**src/rtl/register_file_param.sv**
```systemverilog
// Parametrised register file: two combinational read ports, one synchronous
// write port, optional zero register / write bypass, and a bulk-clear sweep.
module register_file_param #(
    parameter int DATA_W   = 16,
    parameter int ADDR_W   = 4,
    parameter int ZERO_REG = 0,
    parameter int BYPASS   = 0
) (
    input  logic              clk,
    input  logic              rst,
    input  logic              we,
    input  logic [ADDR_W-1:0] A1,
    input  logic [ADDR_W-1:0] A2,
    input  logic [ADDR_W-1:0] A3,
    input  logic [DATA_W-1:0] wd,
    input  logic              clr_req,
    output logic [DATA_W-1:0] rd1,
    output logic [DATA_W-1:0] rd2,
    output logic              busy,
    output logic              clr_done,
    output logic              wr_drop
);

    localparam int DEPTH = 1 << ADDR_W;

    typedef enum logic {IDLE, CLEAR} state_t;

    state_t            state, state_nxt;
    logic [ADDR_W-1:0] idx, idx_nxt;
    logic              clr_done_nxt;
    logic [DATA_W-1:0] regs [DEPTH];
    logic              wr_en;
    logic              byp1, byp2;
    logic              zero1, zero2;

    assign busy  = (state == CLEAR);
    // Writes to the hardwired zero register vanish without raising wr_drop.
    assign wr_en = we && !busy && !((ZERO_REG != 0) && (A3 == '0));

    assign zero1 = (ZERO_REG != 0) && (A1 == '0);
    assign zero2 = (ZERO_REG != 0) && (A2 == '0);
    assign byp1  = (BYPASS != 0) && wr_en && (A1 == A3);
    assign byp2  = (BYPASS != 0) && wr_en && (A2 == A3);

    assign rd1 = byp1 ? wd : (zero1 ? '0 : regs[A1]);
    assign rd2 = byp2 ? wd : (zero2 ? '0 : regs[A2]);

    always_comb begin
        state_nxt    = state;
        idx_nxt      = idx;
        clr_done_nxt = 1'b0;
        case (state)
            IDLE: begin
                if (clr_req) begin
                    state_nxt = CLEAR;
                    idx_nxt   = '0;
                end
            end
            CLEAR: begin
                idx_nxt = idx + ADDR_W'(1);
                if (idx == ADDR_W'(DEPTH - 1)) begin
                    state_nxt    = IDLE;
                    clr_done_nxt = 1'b1;
                end
            end
            default: begin
                state_nxt = IDLE;
                idx_nxt   = '0;
            end
        endcase
    end

    always_ff @(posedge clk or negedge rst) begin
        if (!rst) begin
            state    <= IDLE;
            idx      <= '0;
            clr_done <= 1'b0;
            wr_drop  <= 1'b0;
            for (int i = 0; i < DEPTH; i++) begin
                regs[i] <= '0;
            end
        end else begin
            state    <= state_nxt;
            idx      <= idx_nxt;
            clr_done <= clr_done_nxt;
            wr_drop  <= we && busy;
            // The sweep owns the write port while busy; ordinary writes are dropped.
            if (busy) begin
                regs[idx] <= '0;
            end else if (wr_en) begin
                regs[A3] <= wd;
            end
        end
    end

endmodule

```
**config.mk**
```make
export PLATFORM = ihp-sg13g2
export DESIGN_NAME = register_file_param
export DESIGN_NICKNAME = d
export VERILOG_FILES = /design/src/rtl/register_file_param.sv
export SDC_FILE = /design/constraint.sdc
export NUM_CORES = 1
export LEC_CHECK = 0
export BUFFER_PORTS_ARGS = -buffer_cell sg13g2_buf_2
export CAP_MARGIN = 20
export CORE_UTILIZATION = 60
export DETAILED_ROUTE_END_ITERATION = 6
export PLACE_DENSITY = 0.86
export SYNTH_ARGS = -nofsm -noshare
export SYNTH_HDL_FRONTEND = slang
export SYNTH_SLANG_ARGS = --single-unit
```
**constraint.sdc**
```tcl
create_clock -name clk -period 1.1 [get_ports clk]
set_input_delay 0.11 -clock clk [delete_from_list [all_inputs] [get_ports clk]]
set_output_delay 0.11 -clock clk [all_outputs]
set_load 0.005 [all_outputs]
```
==> summary.md <==
| Metric | Value |
|---|---|
| Via density per instance | `9.48` |
| Yosys cell types | `30` |
| Count of pins over their slew limit | `0` |
| CP Max Fanout | `4` |
| CTS tree | `built` |
| Run status | `complete, but fails checks` |
| Setup CP Type | `reg2out` |
| Failing checks | `negative setup slack` |
| Initial antenna violation count | `0` |
| # Max-Cap Violations | `0` |
| CP Data Arrival Time | `1.24 ns` |
| Post-synthesis cell count | `1,762` |
| Hold endpoint | `wr_drop` |
| Largest net degree at the start of global routing | `9` |
| Worst-path clk slew | `0.03 ns` |
| NumNets Final | `2,176` |
| FF-to-FF Start | `idx[3]` |
| Final worst path period share | `1.22` |
| Worst hold path type | `in2reg` |
| First-pass DRT Iterations | `5` |
| Ranking of synthesized cells by area | `dfrbpq_1 (42%), mux4_1 (16%), nand2_1 (8.4%)` |
| Die Wd | `261 um` |
| Wirelength, routed | `114,000 um` |
| Die area | `68,000 um^2` |
| Port bufs | `66` |
| Synth Cell Area | `30,600 um^2` |
| RSZ-0062 raised after global routing | `yes` |
| Worst VDD drop | `0.0232 V` |
| Net Count, Synth | `1,794` |
| Gr usage total | `0.189` |
| Design area | `37,000 um^2` |
| Total clock sinks | `263` |
| CTS max path bufs | `3` |
| Worst Path Required | `0.99 ns` |
| Placed inst area | `33,100 um^2` |
| PwrDens | `1190 nW/um^2` |
| Routed via count | `20,378` |
| Slew headroom | `0.855` |
| Vias in the first global route | `17,527` |
| Util after Layout | `0.737` |
| # rows | `59` |
| Post-synthesis register bit count | `263` |
| Sequential area share after synthesis | `0.421` |
| Dpl hpwl | `59,800 um` |
| Clock latency on the worst-skew pair | `0.32 ns` |
| Syn_area_per_cell | `17.4 um^2` |
| Max-fanout violation count | `0` |
| Drt wl/cell | `52.9 um` |
| Top post-synthesis cells by count | `nand2_1 (355), dfrbpq_1 (263), o21ai_1 (261), a21oi_1 (156), nor3_1 (144)` |
| Top cell type by total area after synthesis | `dfrbpq_1` |
| Ys flop type | `dfrbpq_1` |
| Syn. warnings | `1` |
| Initial DRC count | `3,583` |
| Cts bufs inserted | `42` |
| Initial Util | `0.609` |
| # Taps | `0` |
| CTS root buf | `buf_8` |
| Worst reg-to-reg setup slack | `-0.14 ns` |
| Worst r2r dst | `regs[104]` |
| Skew final | `0.0107 ns` |
| Final Setup Violations | `83` |
| Peak Freq | `0.743 GHz` |
| CORE AREA | `50,200 um^2` |
| Pre-CTS setup slack | `-0.167 ns` |
| Placer Congestion | `0.557` |
| CTS H-Tree Depth | `3` |
| First-pass GRT wire length | `146,000 um` |
| Pleak | `1220 nW` |
| Slew of the pin with the lowest slew margin | `0.364 ns` |
| Die Y | `261 um` |
| Startpoint Class | `flop` |
| Layout fillers | `1,664` |
| Reg2reg path depth | `6` |
| Setup ws final | `-0.246 ns` |
| Routed Antenna Nets | `0` |
| Area grow syn2layout | `21.1%` |
| Top cell type's share of synthesized area | `0.421` |
| Count leader, synth | `nand2_1` |
| CP Capture Type | `primary output` |
| Hold_sp | `we` |
| Hold path cells | `3` |
| DRC errors left | `0` |
| Layout cell share with drive strength beyond 1 | `0.280` |
| Total global routing overflow | `0` |
| Fin. Hold Viols | `0` |
| Crit path time final | `1.35 ns` |
| Top-Level Pins | `67` |
| N_diodes | `0` |
kinds of logic (layout without fill, tap and decap cells):
logic type,after synthesis,after routing,share of synthesized area
AND/OR/NAND/NOR,547,547,0.144
multiplexers,176,176,0.188
flip-flops,263,263,0.421
XOR/XNOR,3,3,0.00142
buffers and inverters,292,680,0.0984
AO/OA/AOI/OAI,481,481,0.146
layout make-up:
type / count / area (um^2) / area share
Clock buffer: 49 / 2030 / 0.0547
Clock inverter: 1 / 5.44 / 0.000147
Inverter: 72 / 399 / 0.0108
Multi-Input combinational cell: 1207 / 14800 / 0.400
Sequential cell: 263 / 13300 / 0.359
Timing Repair Buffer: 558 / 6500 / 0.176
layer usage:
layer	part of all wire	vias to the layer above	GRT usage	wire [um]
Metal5	0.030	-	0.00394	3450
Metal4	0.26	525	0.0763	29300
Metal2	0.35	9113	0.450	39900
Metal3	0.36	3370	0.256	41000
Metal1	-	7370	-	-
metrics by stage:
step / power (mW) / std cells / hold WS (ns) / setup TNS, ns
2_1_floorplan: 26.2 / 1762 / 0.207 / 0
3_3_place_gp: 29.6 / 1981 / 0.291 / -0.774
3_5_place_dp: 30.4 / 1984 / 0.302 / -4.79
4_1_cts: 40.8 / 2101 / 0.000104 / -2.40
5_1_grt: 44.6 / 2150 / 0.0400 / -8.23
6_report: 44.1 / 2150 / 0.0766 / -6.68
layout by cell type, fill, tap and decap left out, drive strengths merged, types with 5 or more instances in the layout:
master and count:
dfrbpq 263, mux2 48, nor2b 8, nor2 5, inv 73, a21oi 156, a22oi 64, nand3 5
o21ai 261, dlygate4sd3 16, nand2 355, buf 591, mux4 128, or2 10, nor3 144
how the worst max path moves through the flow:
| stage | slack [ns] | start | to | depth (start not counted) |
|---|---|---|---|---|
| 2_1_floorplan | 0.12 | A1[0] | rd1[13] | 6 |
| 3_3_place_gp | -0.08 | A1[0] | rd1[7] | 7 |
| 3_5_place_dp | -0.17 | busy | regs[25] | 6 |
| 4_1_cts | -0.14 | regs[5] | rd1[5] | 4 |
| 5_1_grt | -0.25 | regs[102] | rd1[6] | 5 |
| 6_report | -0.25 | regs[20] | rd1[4] | 4 |
power by group:
part	switching, mW	internal, mW	total (mW)
Sequential	3.38	18.4	21.8
Combinational	7.61	5.65	13.3
Clock	3.22	5.87	9.09
sequential cells by signal, indices dropped and copies added (netlist names):
register	cells
idx	4
regs	256
wr_drop	1
clr_done	1
busy	1
worst max-delay path, cell delays in order, from the launching register on:
cell,delay (ns)
dfrbpq_2,0.22
mux4_1,0.25
a22oi_1,0.23
nand2_2,0.09
buf_2,0.11
what timing repair did:
action | in CTS | in global routing
hold buffers | 15 | 1
endpoints found under the setup margin | 190 | 211
setup buffers | 52 | 49
gates resized for setup | 212 | 88
pin swaps | 59 | 41
hold endpoints to repair | 43 | 1
No activity file was read; power rests on OpenSTA's default activity.
